$ cat config.mk
export PLATFORM = asap7
export DESIGN_NAME = dmem_arbiter
export DESIGN_NICKNAME = d
export VERILOG_FILES = /design/src/rtl/dmem_pkg.sv /design/src/rtl/rr_pick2.sv /design/src/rtl/dmem_arbiter.sv
export SDC_FILE = /design/constraint.sdc
export NUM_CORES = 1
export LEC_CHECK = 0
export ABC_AREA = 1
export BUFFER_PORTS_ARGS = -buffer_cell BUFx2_ASAP7_75t_R
export CORE_MARGIN = 3
export CORE_UTILIZATION = 47
export CORNER = BC
export DETAILED_ROUTE_END_ITERATION = 6
export GPL_TIMING_DRIVEN = 0
export PLACE_DENSITY_LB_ADDON = 0.25
export SLEW_MARGIN = 30
export SYNTH_ARGS = -nofsm -noshare
export SYNTH_HDL_FRONTEND = slang
export SYNTH_SLANG_ARGS = --single-unit
$ cat constraint.sdc
# times in ps, capacitances in fF
create_clock -name clk -period 170 [get_ports clk]
set_clock_uncertainty 10 [all_clocks]
set_input_delay 17 -clock clk [delete_from_list [all_inputs] [get_ports clk]]
set_output_delay 17 -clock clk [all_outputs]
set_load 2 [all_outputs]
$ cat src/rtl/dmem_pkg.sv
// Shared definitions for the data-memory arbiter: FSM states, port IDs, widths.
package dmem_pkg;

    localparam int ADDR_W = 32;
    localparam int DATA_W = 32;
    localparam int BE_W   = 4;

    localparam logic PORT_CPU = 1'b0;
    localparam logic PORT_DBG = 1'b1;

    typedef enum logic [1:0] {
        IDLE  = 2'd0,
        ISSUE = 2'd1,
        WAIT  = 2'd2,
        RESP  = 2'd3
    } state_t;

endpackage

$ cat src/rtl/rr_pick2.sv
// Combinational two-way request picker with optional round-robin tie-break.
import dmem_pkg::*;

module rr_pick2 #(
    parameter bit RR = 1'b1
) (
    input  logic req0,
    input  logic req1,
    input  logic last_gnt,
    output logic gnt_id,
    output logic gnt_valid
);

    // Pick a port: single requester wins outright, ties go opposite last_gnt (RR) or to CPU.
    always_comb begin
        gnt_valid = req0 | req1;
        gnt_id    = PORT_CPU;
        if (req0 && req1) begin
            gnt_id = RR ? ~last_gnt : PORT_CPU;
        end else if (req1) begin
            gnt_id = PORT_DBG;
        end
    end

endmodule

$ cat src/rtl/dmem_arbiter.sv
// Arbiter and access sequencer sharing one data memory between the CPU and a debug/loader port.
import dmem_pkg::*;

module dmem_arbiter #(
    parameter int MEM_LAT = 1,
    parameter int RR      = 1
) (
    input  logic              clk,
    input  logic              reset,

    input  logic              cpu_req,
    input  logic              cpu_we,
    input  logic [ADDR_W-1:0] cpu_addr,
    input  logic [DATA_W-1:0] cpu_wdata,
    input  logic [BE_W-1:0]   cpu_be,
    output logic [DATA_W-1:0] cpu_rdata,
    output logic              cpu_done,
    output logic              cpu_stall,

    input  logic              dbg_req,
    input  logic              dbg_we,
    input  logic [ADDR_W-1:0] dbg_addr,
    input  logic [DATA_W-1:0] dbg_wdata,
    input  logic [BE_W-1:0]   dbg_be,
    output logic [DATA_W-1:0] dbg_rdata,
    output logic              dbg_done,

    output logic              mem_en,
    output logic              mem_we,
    output logic [ADDR_W-1:0] mem_addr,
    output logic [DATA_W-1:0] mem_wdata,
    output logic [BE_W-1:0]   mem_be,
    input  logic [DATA_W-1:0] mem_rdata,

    output logic              busy
);

    localparam int                 CNT_W  = $clog2(MEM_LAT) + 1;
    localparam logic [CNT_W-1:0]   LAT_M1 = CNT_W'(MEM_LAT - 1);

    state_t              state;
    state_t              state_next;
    logic                last_gnt;
    logic                gnt_id;
    logic                pick_id;
    logic                pick_valid;
    logic                lat_we;
    logic [ADDR_W-3:0]   lat_addr;
    logic [DATA_W-1:0]   lat_wdata;
    logic [BE_W-1:0]     lat_be;
    logic [CNT_W-1:0]    cnt;
    logic                unused_addr_lsbs;

    // Byte-offset bits never reach memory; the access is always word-aligned.
    assign unused_addr_lsbs = ^{cpu_addr[1:0], dbg_addr[1:0]};

    rr_pick2 #(
        .RR (RR != 0)
    ) u_pick (
        .req0      (cpu_req),
        .req1      (dbg_req),
        .last_gnt  (last_gnt),
        .gnt_id    (pick_id),
        .gnt_valid (pick_valid)
    );

    // State register.
    always_ff @(posedge clk) begin
        if (reset) begin
            state <= IDLE;
        end else begin
            state <= state_next;
        end
    end

    // Next-state logic for the IDLE -> ISSUE -> WAIT -> RESP cycle.
    always_comb begin
        state_next = state;
        case (state)
            IDLE:    if (pick_valid) state_next = ISSUE;
            ISSUE:   state_next = WAIT;
            WAIT:    if (cnt == '0) state_next = RESP;
            RESP:    state_next = IDLE;
            default: state_next = IDLE;
        endcase
    end

    // Grant latching, latency counting, read-data capture and last-grant tracking.
    always_ff @(posedge clk) begin
        if (reset) begin
            gnt_id    <= PORT_CPU;
            last_gnt  <= PORT_DBG;
            lat_we    <= 1'b0;
            lat_addr  <= '0;
            lat_wdata <= '0;
            lat_be    <= '0;
            cnt       <= '0;
            cpu_rdata <= '0;
            dbg_rdata <= '0;
        end else begin
            case (state)
                IDLE: begin
                    if (pick_valid) begin
                        gnt_id <= pick_id;
                        if (pick_id == PORT_DBG) begin
                            lat_we    <= dbg_we;
                            lat_addr  <= dbg_addr[ADDR_W-1:2];
                            lat_wdata <= dbg_wdata;
                            lat_be    <= dbg_be;
                        end else begin
                            lat_we    <= cpu_we;
                            lat_addr  <= cpu_addr[ADDR_W-1:2];
                            lat_wdata <= cpu_wdata;
                            lat_be    <= cpu_be;
                        end
                    end
                end
                ISSUE: cnt <= LAT_M1;
                WAIT: begin
                    if (cnt == '0) begin
                        if (!lat_we) begin
                            if (gnt_id == PORT_DBG) dbg_rdata <= mem_rdata;
                            else                    cpu_rdata <= mem_rdata;
                        end
                    end else begin
                        cnt <= cnt - CNT_W'(1);
                    end
                end
                RESP:    last_gnt <= gnt_id;
                default: ;
            endcase
        end
    end

    assign mem_en    = (state == ISSUE);
    assign mem_we    = mem_en & lat_we;
    assign mem_addr  = {lat_addr, 2'b00};
    assign mem_wdata = lat_wdata;
    assign mem_be    = lat_be;
    assign cpu_done  = (state == RESP) && (gnt_id == PORT_CPU);
    assign dbg_done  = (state == RESP) && (gnt_id == PORT_DBG);
    assign cpu_stall = cpu_req & ~cpu_done;
    assign busy      = (state != IDLE);

endmodule

* Word-level counts from Yosys, hierarchy flattened *
Cells that the tools add are included.

cells by class
  add/sub/neg operators = 1
  $mul = 0
  div/mod/pow operators = 0
  magnitude comparators = 0
  equality and inequality tests = 5
  shift operators = 0
  mux-type cells = 11
  bitwise gates (word level) = 8
  reduce and logical (&&, ||, !) cells = 10

operators with widths
  operator             count
  $mux 32              1
  $mux 30              1
  $pmux 2 s4           1
  $reduce_and 4->1     2
  $not 1->1            5
  $eq 2x2->1 const B   2
  $mux 1               4
  $mux 2               2
  $mux 4               1
  $ne 2x2->1 const B   2
  $reduce_and 2->1     2
  $reduce_bool 2->1    2
  $logic_and 1x1->1    3
  $and 1x1->1          2
  $eq 2x1->1 const B   1
  $logic_not 2->1      1
  $pmux 1 s2           1
  $or 1x1->1           1
  $sub 1x1->1 const B  1

word-level totals
  bits in registers = 136
  latch bits = 0
  memory bits (writable) = 0
  bits in read-only memories = 0
  bits of input ports = 174
  output and inout port bits = 138
  word-level logic and storage cells = 45
  memories kept = 0

* Longest topological paths before layout *
Gate-level depths: netlist of the first run.

  depth in word-level cells = 4
  depth in mapped cells = 8
  mapped depth without buffers = 5

* Hierarchy *
From an unflattened synthesis of the first run, not the netlist that was laid out.

unflattened totals
  cell total of the unflattened synthesis = 961
  area, all modules = 115.546 um2

by module, submodules not included
  module        times used  cells an instance  area each (um2)  seq. area each (um2)
  dmem_arbiter  1           958                115.284          39.366
  rr_pick2      1           3                  0.262            0.000

* Least setup slack after synthesis of the first run *
OpenSTA, ideal clock, no wires.

  kind = register -> register
  start = register state[1]
  end = register dbg_rdata[26]
  library setup time = 14.2 ps
  data arrival time = 160.1 ps
  path slack = -14.4 ps
  stages on the path, launching flop included = 6
  path buffers = 1
  clock period less this slack = 184.4 ps
  cell sequence = DFFHQNx1 INVx1 NAND3x1 BUFx2 OAI21x1 AOI21x1

on the way
  word-level cells in the longest chain between the ends = 2

RTL lines
  what                        RTL line             RTL
  start, declared             dmem_arbiter.sv:41   state_t state;
  start signal, assigned      dmem_arbiter.sv:72   state <= state_next;
  $eq 2x2->1                  dmem_arbiter.sv:101  case (state)
  $reduce_and 4->1 (no line)  --
  end signal, assigned        dmem_arbiter.sv:122  if (gnt_id == PORT_DBG) dbg_rdata <= mem_rdata;
  end, declared               dmem_arbiter.sv:25   output logic [DATA_W-1:0] dbg_rdata,

Every way passes these cells.
A chain may end at the register's enable or synchronous reset.

* Worst setup path after layout of the first run *
  start = register gnt_id
  end = output cpu_stall

on the way
  word-level cells in the longest chain between the ends = 4

RTL lines
  what                    RTL line             RTL
  start, declared         dmem_arbiter.sv:44   logic gnt_id;
  start signal, assigned  dmem_arbiter.sv:104  gnt_id <= pick_id;
  $not 1->1 (no line)     --
  $logic_and 1x1->1       dmem_arbiter.sv:140  assign cpu_done = (state == RESP) && (gnt_id == PORT_CPU);
  $not 1->1               dmem_arbiter.sv:142  assign cpu_stall = cpu_req & ~cpu_done;
  $and 1x1->1             dmem_arbiter.sv:142
  end, declared           dmem_arbiter.sv:18   output logic cpu_stall,

Every way passes these cells.

==> results of run 1 <==
## layout make-up
| cell class | count | area, um^2 | share of cell area, % |
|---|---|---|---|
| Multi-Input combinational cell | 548 | 67.0 | 31.9 |
| Tap cell | 114 | 3.32 | 1.58 |
| Timing Repair Buffer | 963 | 73.9 | 35.1 |
| Clock inverter | 10 | 1.50 | 0.714 |
| Inverter | 204 | 9.04 | 4.30 |
| Tie cell | 2 | 0.0875 | 0.0416 |
| Sequential cell | 135 | 39.4 | 18.7 |
| Clock buffer | 22 | 5.35 | 2.55 |
| Buffer | 80 | 10.6 | 5.05 |
## power groups by stage
| stage | clock network, W | logic [W] | registers, W |
|---|---|---|---|
| after CTS | 0.00156 | 0.00131 | 0.00136 |
| after floorplan | 0 | 0.000718 | 0.00140 |
| after detailed placement | 0 | 0.00101 | 0.00140 |
| after global placement | 0 | 0.00101 | 0.00140 |
| after global routing | 0.00160 | 0.00173 | 0.00137 |
| final | 0.00156 | 0.00168 | 0.00137 |
## cells in the final DEF (no fill, tap or decap), drive strengths merged
cell     instances
CKINVDC          2
AOI21          199
INV            212
NAND3           65
TIELO            2
AOI211           1
BUF           1065
NAND2           73
NOR2            73
OAI21          132
OA21             1
AO21             1
AND2             1
AND3             2
DFFHQN         135
## sequential cells by signal (all words and copies together), names as in the netlist
signal and flops:
cpu_rdata 32, dbg_rdata 32, gnt_id 1, last_gnt 1, lat_addr 30, lat_we 1
mem_be 4, mem_wdata 32, state 2
## kinds of logic after synthesis
logic type | Yosys count | share of synthesized area, %
other cells | 1 | 0.0372
flops | 135 | 33.5
compound gates | 334 | 33.1
simple gates | 214 | 20.0
buf+inv | 286 | 13.3
## how the worst max path moves through the flow
stage | from | end | slack (ps)
floorplan | state[1] | lat_addr[0] | -3
global placement | last_gnt | lat_addr[13] | -25
detailed placement | last_gnt | lat_addr[10] | -25
CTS | gnt_id | cpu_stall | -39
global route | gnt_id | cpu_stall | -40
finish | gnt_id | cpu_stall | -35
## through the flow
stage,total power [W],setup TNS [ps],cell area (um^2),hold slack [ps],util [%]
2_1_floorplan,0.00212,-188,118,12.0,-
3_3_place_gp,0.00241,-1334,143,25.0,59.1
3_5_place_dp,0.00241,-1450,143,25.4,59.1
4_1_cts,0.00423,-904,179,-34.3,73.9
5_1_grt,0.00470,-2881,210,1.77,86.6
6_report,0.00461,-2151,210,3.21,86.6
## cell usage after synthesis
library cell,n
NAND3x1,65
AOI211x1,1
BUFx3,16
AOI21x1,199
TIELOx1,1
NOR2x2,1
NAND2x1,72
INVx2,1
BUFx6f,1
DFFHQNx1,135
INVx1,203
NOR2x1,72
AND2x2,1
OA21x2,1
NAND2x2,1
BUFx4f,1
OAI21x1,132
AO21x1,1
BUFx2,62
BUFx12f,2
AND3x1,2
## metal layers
metal	vias to the layer above	track usage [%]	wire length [um]
M4	349	7.12	714
M1	4995	-	-
M2	7130	17.1	1450
M5	2	4.74	485
M6	0	0.163	0
M7	-	0	0
M3	1123	19.2	2740
## worst reg2reg max path, stage delays in order (launching register included)
cell and delay, ps:
DFFHQNx2 44, BUFx3 17, BUFx6f 13, NAND2x2 13
NOR2x2 15, INVx4 14, BUFx12f 20, BUFx12f 24
NOR2x2 12, AOI21x1 10
## repair_timing
item	in CTS	in global routing
gates resized for setup	142	95
hold endpoints to repair	132	72
setup buffers	20	14
pin swaps	20	34
cloned	5	4
hold buffers	291	327
endpoints found under the setup margin	126	134
==> impl_metrics.yaml, run 1 <==
status:
  outcome: "complete, but fails checks"
  violations: "negative setup slack"
logic_synthesis:
  ys_top_cells_by_area: "DFFHQNx1 33%, AOI21x1 20%, OAI21x1 13%"
  netlist_area_um2: 118
  seq_area_frac_synth_pct: 33.5
  yosys.area.top_type: "DFFHQNx1"
  syn_avg_cell_area_um2: 0.121
  yosysUniqueCellTypes: 21
  ys_seq_elements: 135
  netlist_instances: 970
  synth_top_area_share_pct: 33.5
  ys_warn_count: 1
power:
  p_per_area_mw_per_mm2: 21900
  max-vdd-ir-drop_v: 0.0100
  intPower_w: 0.00309
  leakage_nw: 131
  power.switching_w: 0.00152
  p_sw_share_pct: 33.0
  power_frac_comb_pct: 36.5
  power.clock.fraction_pct: 33.9
  p_seq_share_pct: 29.7
die:
  ios: 312
  start_util_pct: 48.5
  core_um2: 243
  die_x_um: 21.8
  dieArea_um2: 476
  die-height_um: 21.8
  fp-row-count: 57
setup_path:
  r2r_start: "state[1]"
  crit_slowest_cell: "DFFHQNx2"
  cp.depth: 5
  criticalPathCategory: "reg2out"
  reg2reg_depth: 9
  end_kind: "output port"
  crit_chain: "INVx2 -> BUFx6f -> BUFx12f -> OA21x2 -> BUFx3"
  cp_num_buf_inv: 4
  max_stage_delay_ps: 47
  critPathLaunchType: "flop"
  crit_required_ps: 143
  worstReg2RegEnd: "lat_addr[18]"
  cp_max_fo: 4
  cp_top_family: "buffers and inverters"
  worstPathArrival_ps: 178
  r2r_setup_slack_ps: -32
clock_tree:
  cts.path.max_buffers: 2
  ctsHtreeMaxLevel: 4
  cts_buffers: 17
  cts_tree: "done"
  clk_latency_ps: 61
  cts_root_buf: "BUFx4"
  clock_sinks: 135
  clk_pin_slew_ps: 12
timing:
  setup_viol: 138
  setup_slack_ps: -34.6
  slew_headroom_pct: 81.6
  timing.fmax_ghz: 4.89
  rsz0062_at_grt: "true"
  drv_slew: 0
  tightest_slew_ps: 58.9
  fin_crit_sh_pct: 120
  finalCriticalPeriod_ps: 205
  hold_violations: 0
drt:
  vias: 13600
  routed_via_density: 6.54
  wl_per_cell_um: 2.59
  route.detailed.drc: 0
  wl_um: 5390
  ant_nets: 0
  drt-initial-drc-count: 188
  dr.pass1.iters: 4
layout:
  nets: 2125
  layout-drive-gt1-share_pct: 59.0
  antenna_cells: 0
  fillers: 828
  instances_no_fill: 2078
  area_growth_syn_to_layout_pct: 78.7
place:
  place_ws_ps: -25.5
  finalWeightedCongestion: 0.549
  place_inst: 1388
  place_hpwl_um: 2880
  port_buffers: 303
hold_path:
  worstHoldPathCells: 6
  min_to: "dbg_rdata[27]"
  hold_start: "mem_rdata[27]"
  worstHoldPathType: "in2reg"
global_route:
  grt-ovfl-total: 0
  grt_max_degree: 17
  first_global_vias: 10600
  grt_use_total_pct: 9.80
  grt_pass1_wl_um: 5870
job:
  drv_cap: 0
No activity file was read; power rests on OpenSTA's default activity.
==> inputs of run 2 (changes only) <==
--- a/config.mk
+++ b/config.mk
@@ -13,7 +13,9 @@
 export DETAILED_ROUTE_END_ITERATION = 6
 export GPL_TIMING_DRIVEN = 0
 export PLACE_DENSITY_LB_ADDON = 0.25
+export REMOVE_ABC_BUFFERS = 1
 export SLEW_MARGIN = 30
 export SYNTH_ARGS = -nofsm -noshare
 export SYNTH_HDL_FRONTEND = slang
 export SYNTH_SLANG_ARGS = --single-unit
+export TNS_END_PERCENT = 100
==> impl_metrics.yaml, run 2 (synthesis results as in run 1) <==
status:
  outcome: "complete, but fails checks"
  violations: "negative setup slack"
hold_path:
  worstHoldPathType: "in2reg"
  hold_start: "mem_rdata[31]"
  worstHoldPathCells: 6
  min_to: "dbg_rdata[31]"
die:
  dieArea_um2: 476
  start_util_pct: 48.5
  die-height_um: 21.8
  core_um2: 243
  fp-row-count: 57
  ios: 312
  die_x_um: 21.8
timing:
  hold_violations: 0
  finalCriticalPeriod_ps: 205
  fin_crit_sh_pct: 121
  tightest_slew_ps: 107
  setup_slack_ps: -35.3
  drv_slew: 0
  setup_viol: 138
  slew_headroom_pct: 66.4
  rsz0062_at_grt: "true"
  timing.fmax_ghz: 4.87
clock_tree:
  clk_pin_slew_ps: 13
  cts_buffers: 17
  clock_sinks: 135
  cts.path.max_buffers: 2
  cts_tree: "done"
  ctsHtreeMaxLevel: 4
  clk_latency_ps: 63
  cts_root_buf: "BUFx4"
drt:
  routed_via_density: 6.76
  wl_per_cell_um: 2.84
  dr.pass1.iters: 4
  wl_um: 5790
  vias: 13800
  drt-initial-drc-count: 184
  route.detailed.drc: 0
  ant_nets: 0
power:
  power_w: 0.00449
  max-vdd-ir-drop_v: 0.00952
  p_per_area_mw_per_mm2: 20600
  leakage_nw: 142
setup_path:
  critPathLaunchType: "flop"
  crit_required_ps: 143
  worstPathArrival_ps: 178
  r2r_start: "state[1]"
  reg2reg_depth: 8
  criticalPathCategory: "reg2out"
  worstReg2RegEnd: "dbg_rdata[29]"
  r2r_setup_slack_ps: -28
  cp_max_fo: 3
  end_kind: "output port"
job:
  drv_cap: 0
place:
  place_area_um2: 145
  place_inst: 1333
  finalWeightedCongestion: 0.551
  port_buffers: 305
  place_hpwl_um: 2670
  place_ws_ps: -106
layout:
  instances_no_fill: 2039
  nets: 2086
  layout_commonest_cell: "BUFx2"
  area_growth_syn_to_layout_pct: 85.2
  fin_area_um2: 218
  layout_common_cells: "893 x BUFx2, 199 x INVx1, 199 x AOI21x1"
  antenna_cells: 0
  layout-drive-gt1-share_pct: 59.4
global_route:
  first_global_vias: 10900
  grt_max_degree: 35
  grt_pass1_wl_um: 6480
  grt-ovfl-total: 0
  grt_use_total_pct: 10.9
run 2: cell types whose count changed in the layout (fill, tap and decap cells not counted), moves of 9 or more:
cell / before / now
BUFx12f: 33 / 42
BUFx16f: 0 / 21
BUFx2: 951 / 893
BUFx6f: 22 / 11
NAND3x1: 64 / 10
NAND3x2: 1 / 55
NOR2x1: 5 / 37
NOR2x2: 68 / 36
run 2: worst max-delay path, stage by stage, from the launching register on:
cell and delay (ps):
DFFHQNx3 61, BUFx12f 19, BUFx16f 14, NOR2x2 7, BUFx6f 13
run 2: worst max-delay path by stage:
stage / cells past startpoint / to / startpoint / slack [ps]
6_report: 4 / dbg_done / gnt_id / -35
2_1_floorplan: 3 / dbg_rdata[0] / gnt_id / -614
4_1_cts: 4 / dbg_done / gnt_id / -36
5_1_grt: 4 / dbg_done / gnt_id / -40
3_3_place_gp: 3 / dbg_rdata[17] / gnt_id / -795
3_5_place_dp: 8 / mem_wdata[29] / dbg_req / -106
run 2: layer usage:
layer	wire [um]	vias up	track usage, %	share of wire, %
M1	-	4867	-	-
M2	1510	7235	19.0	26
M3	2870	1405	21.2	50
M4	1040	276	8.73	18
M5	365	8	4.68	6.3
M6	1	0	0	0.017
M7	0	-	0	0
run 2: final cells by class:
class | instances | area, um^2
clock buffers | 22 | 4.30
clock inverters | 10 | 1.22
inverters | 204 | 9.16
repair buffers | 1002 | 87.9
tie cells | 2 | 0.0875
repair inverters | 1 | 0.0875
multi-input cells | 549 | 72.3
fillers | 581 | 24.9
well taps | 114 | 3.32
flip-flops and latches | 135 | 39.4
run 2: stage by stage:
step	utilization (%)	hold slack, ps	setup TNS (ps)
floorplan	-	1.73	-57586
global placement	56.2	25.1	-84202
detailed placement	59.7	25.3	-10088
CTS	79.2	-34.6	-1641
global route	89.7	2.05	-3087
finish	89.7	3.27	-2587
run 2: timing repair:
| action | CTS | global route |
|---|---|---|
| gates resized for setup | 198 | 37 |
| pin swaps | 56 | 64 |
| cloned | 27 | 0 |
| setup buffers | 46 | 11 |
| hold buffers | 288 | 306 |
| hold endpoints to repair | 133 | 71 |
| endpoints found under the setup margin | 138 | 138 |
run 2: power by group:
part	total (W)	switching, W	internal, W
combinational	0.00178	0.000930	0.000854
sequential	0.00138	0.0000395	0.00134
clock	0.00134	0.000589	0.000746
==> inputs of run 3 (changes only) <==
--- a/config.mk
+++ b/config.mk
@@ -11,10 +11,9 @@
 export CORE_UTILIZATION = 47
 export CORNER = BC
 export DETAILED_ROUTE_END_ITERATION = 6
-export GPL_TIMING_DRIVEN = 0
 export PLACE_DENSITY_LB_ADDON = 0.25
 export REMOVE_ABC_BUFFERS = 1
-export SLEW_MARGIN = 30
+export SLEW_MARGIN = 20
 export SYNTH_ARGS = -nofsm -noshare
 export SYNTH_HDL_FRONTEND = slang
 export SYNTH_SLANG_ARGS = --single-unit
==> impl_metrics.yaml, run 3 (synthesis results as in run 1) <==
setup_path:
  worstPathArrival_ps: 170
  reg2reg_depth: 8
  crit_required_ps: 143
  criticalPathCategory: "reg2out"
  end_kind: "output port"
  critPathLaunchType: "flop"
  cp_max_fo: 2
place:
  finalWeightedCongestion: 0.552
  place_hpwl_um: 2710
  port_buffers: 305
  place_inst: 1357
global_route:
  grt_use_total_pct: 9.54
  grt-ovfl-total: 0
  grt_max_degree: 57
  first_global_vias: 10200
  grt_pass1_wl_um: 5720
status:
  outcome: "complete, but fails checks"
  violations: "negative setup slack"
timing:
  setup-tns-final_ps: -2602
  tightest_slew_ps: 173
  rsz0062_at_grt: "true"
  slew_headroom_pct: 46.1
  finalCriticalPeriod_ps: 197
  setup_slack_ps: -26.8
  timing.fmax_ghz: 5.08
  fin_crit_sh_pct: 116
  drv_slew: 0
  hold_violations: 0
  setup_viol: 138
drt:
  route.detailed.drc: 0
  ant_nets: 0
  drt-initial-drc-count: 146
  wl_um: 5170
  wl_per_cell_um: 2.54
  routed_via_density: 6.48
  dr.pass1.iters: 4
  vias: 13200
clock_tree:
  ctsHtreeMaxLevel: 4
  cts_root_buf: "BUFx4"
  clk_pin_slew_ps: 12
  cts.path.max_buffers: 2
  clock_sinks: 135
  clk_latency_ps: 63
  cts_tree: "done"
  cts_buffers: 17
power:
  p_per_area_mw_per_mm2: 20500
  max-vdd-ir-drop_v: 0.00994
  power_w: 0.00418
  leakage_nw: 127
job:
  drv_cap: 0
layout:
  antenna_cells: 0
  area_growth_syn_to_layout_pct: 73.0
  layout_commonest_cell: "BUFx2"
  final_core_util_pct: 83.9
  nets: 2086
  layout_common_cells: "900 x BUFx2, 199 x INVx1, 199 x AOI21x1"
  instances_no_fill: 2038
  layout-drive-gt1-share_pct: 55.3
die:
  die_x_um: 21.8
  die-height_um: 21.8
  dieArea_um2: 476
  core_um2: 243
  ios: 312
  start_util_pct: 48.5
  fp-row-count: 57
hold_path:
  worstHoldPathCells: 6
  worstHoldPathType: "in2reg"
-- run 3: cell types whose count changed in the layout (fill, tap and decap cells not counted), moves of 21 or more --
| cell | delta |
|---|---|
| NAND3x1 | +52 |
| NAND3x2 | -52 |
| BUFx6f | +26 |
| NOR2x1 | +23 |
| NOR2x2 | -23 |
| BUFx12f | -21 |
-- run 3: power breakdown --
part           leakage [nW]  internal (W)  switching [W]
Clock                  4.28      0.000629       0.000573
Combinational           101      0.000771       0.000835
Sequential             22.0       0.00134      0.0000365
-- run 3: final timing paths --
check | from | end | slack [ps]
max | state[0] | mem_we | -27
min reg2reg | dbg_rdata[28] | dbg_rdata[28] | 33
max reg2reg | state[0] | dbg_rdata[31] | -25
min | mem_rdata[9] | dbg_rdata[9] | 2
-- run 3: critical path: stages (launching register included) --
cell	delay (ps)
DFFHQNx1	38
BUFx3	18
INVx3	8
BUFx6f	12
AND3x1	17
BUFx3	14
-- run 3: area by class of cell --
cell class                 instances  area (um^2)
sequential                       135         39.4
multi-input combinational        548         63.8
tap                              114         3.32
fill                             789         39.2
tie                                2       0.0875
clock buffer                      19         3.56
timing repair buffer            1003         82.9
clock inverter                    12         1.20
timing repair inverter             1       0.0875
inverter                         204         9.13
-- run 3: what timing repair did --
item                                   CTS  global route
hold buffers                           285           315
setup endpoints to repair               44           138
setup buffers                           12            14
gates resized for setup                 55            60
gates cloned                            15            13
pin swaps                               32            41
endpoints found under the hold margin  132            77
-- run 3: layer usage --
layer	global-route usage [%]	routed length (um)
M2	17.5	1420
M3	17.6	2440
M5	4.25	351
M6	0	0
M7	0	0
M4	7.86	965
-- run 3: metrics by stage --
| step | cell area, um^2 | setup slack [ps] | hold WS (ps) |
|---|---|---|---|
| 3_3_place_gp | 144 | -3.86 | 25.1 |
| 6_report | 203 | -26.8 | 1.75 |
| 5_1_grt | 203 | -34.6 | 0.396 |
| 2_1_floorplan | 111 | -614 | 1.73 |
| 4_1_cts | 175 | -27.3 | -34.6 |
| 3_5_place_dp | 144 | -4.13 | 25.2 |
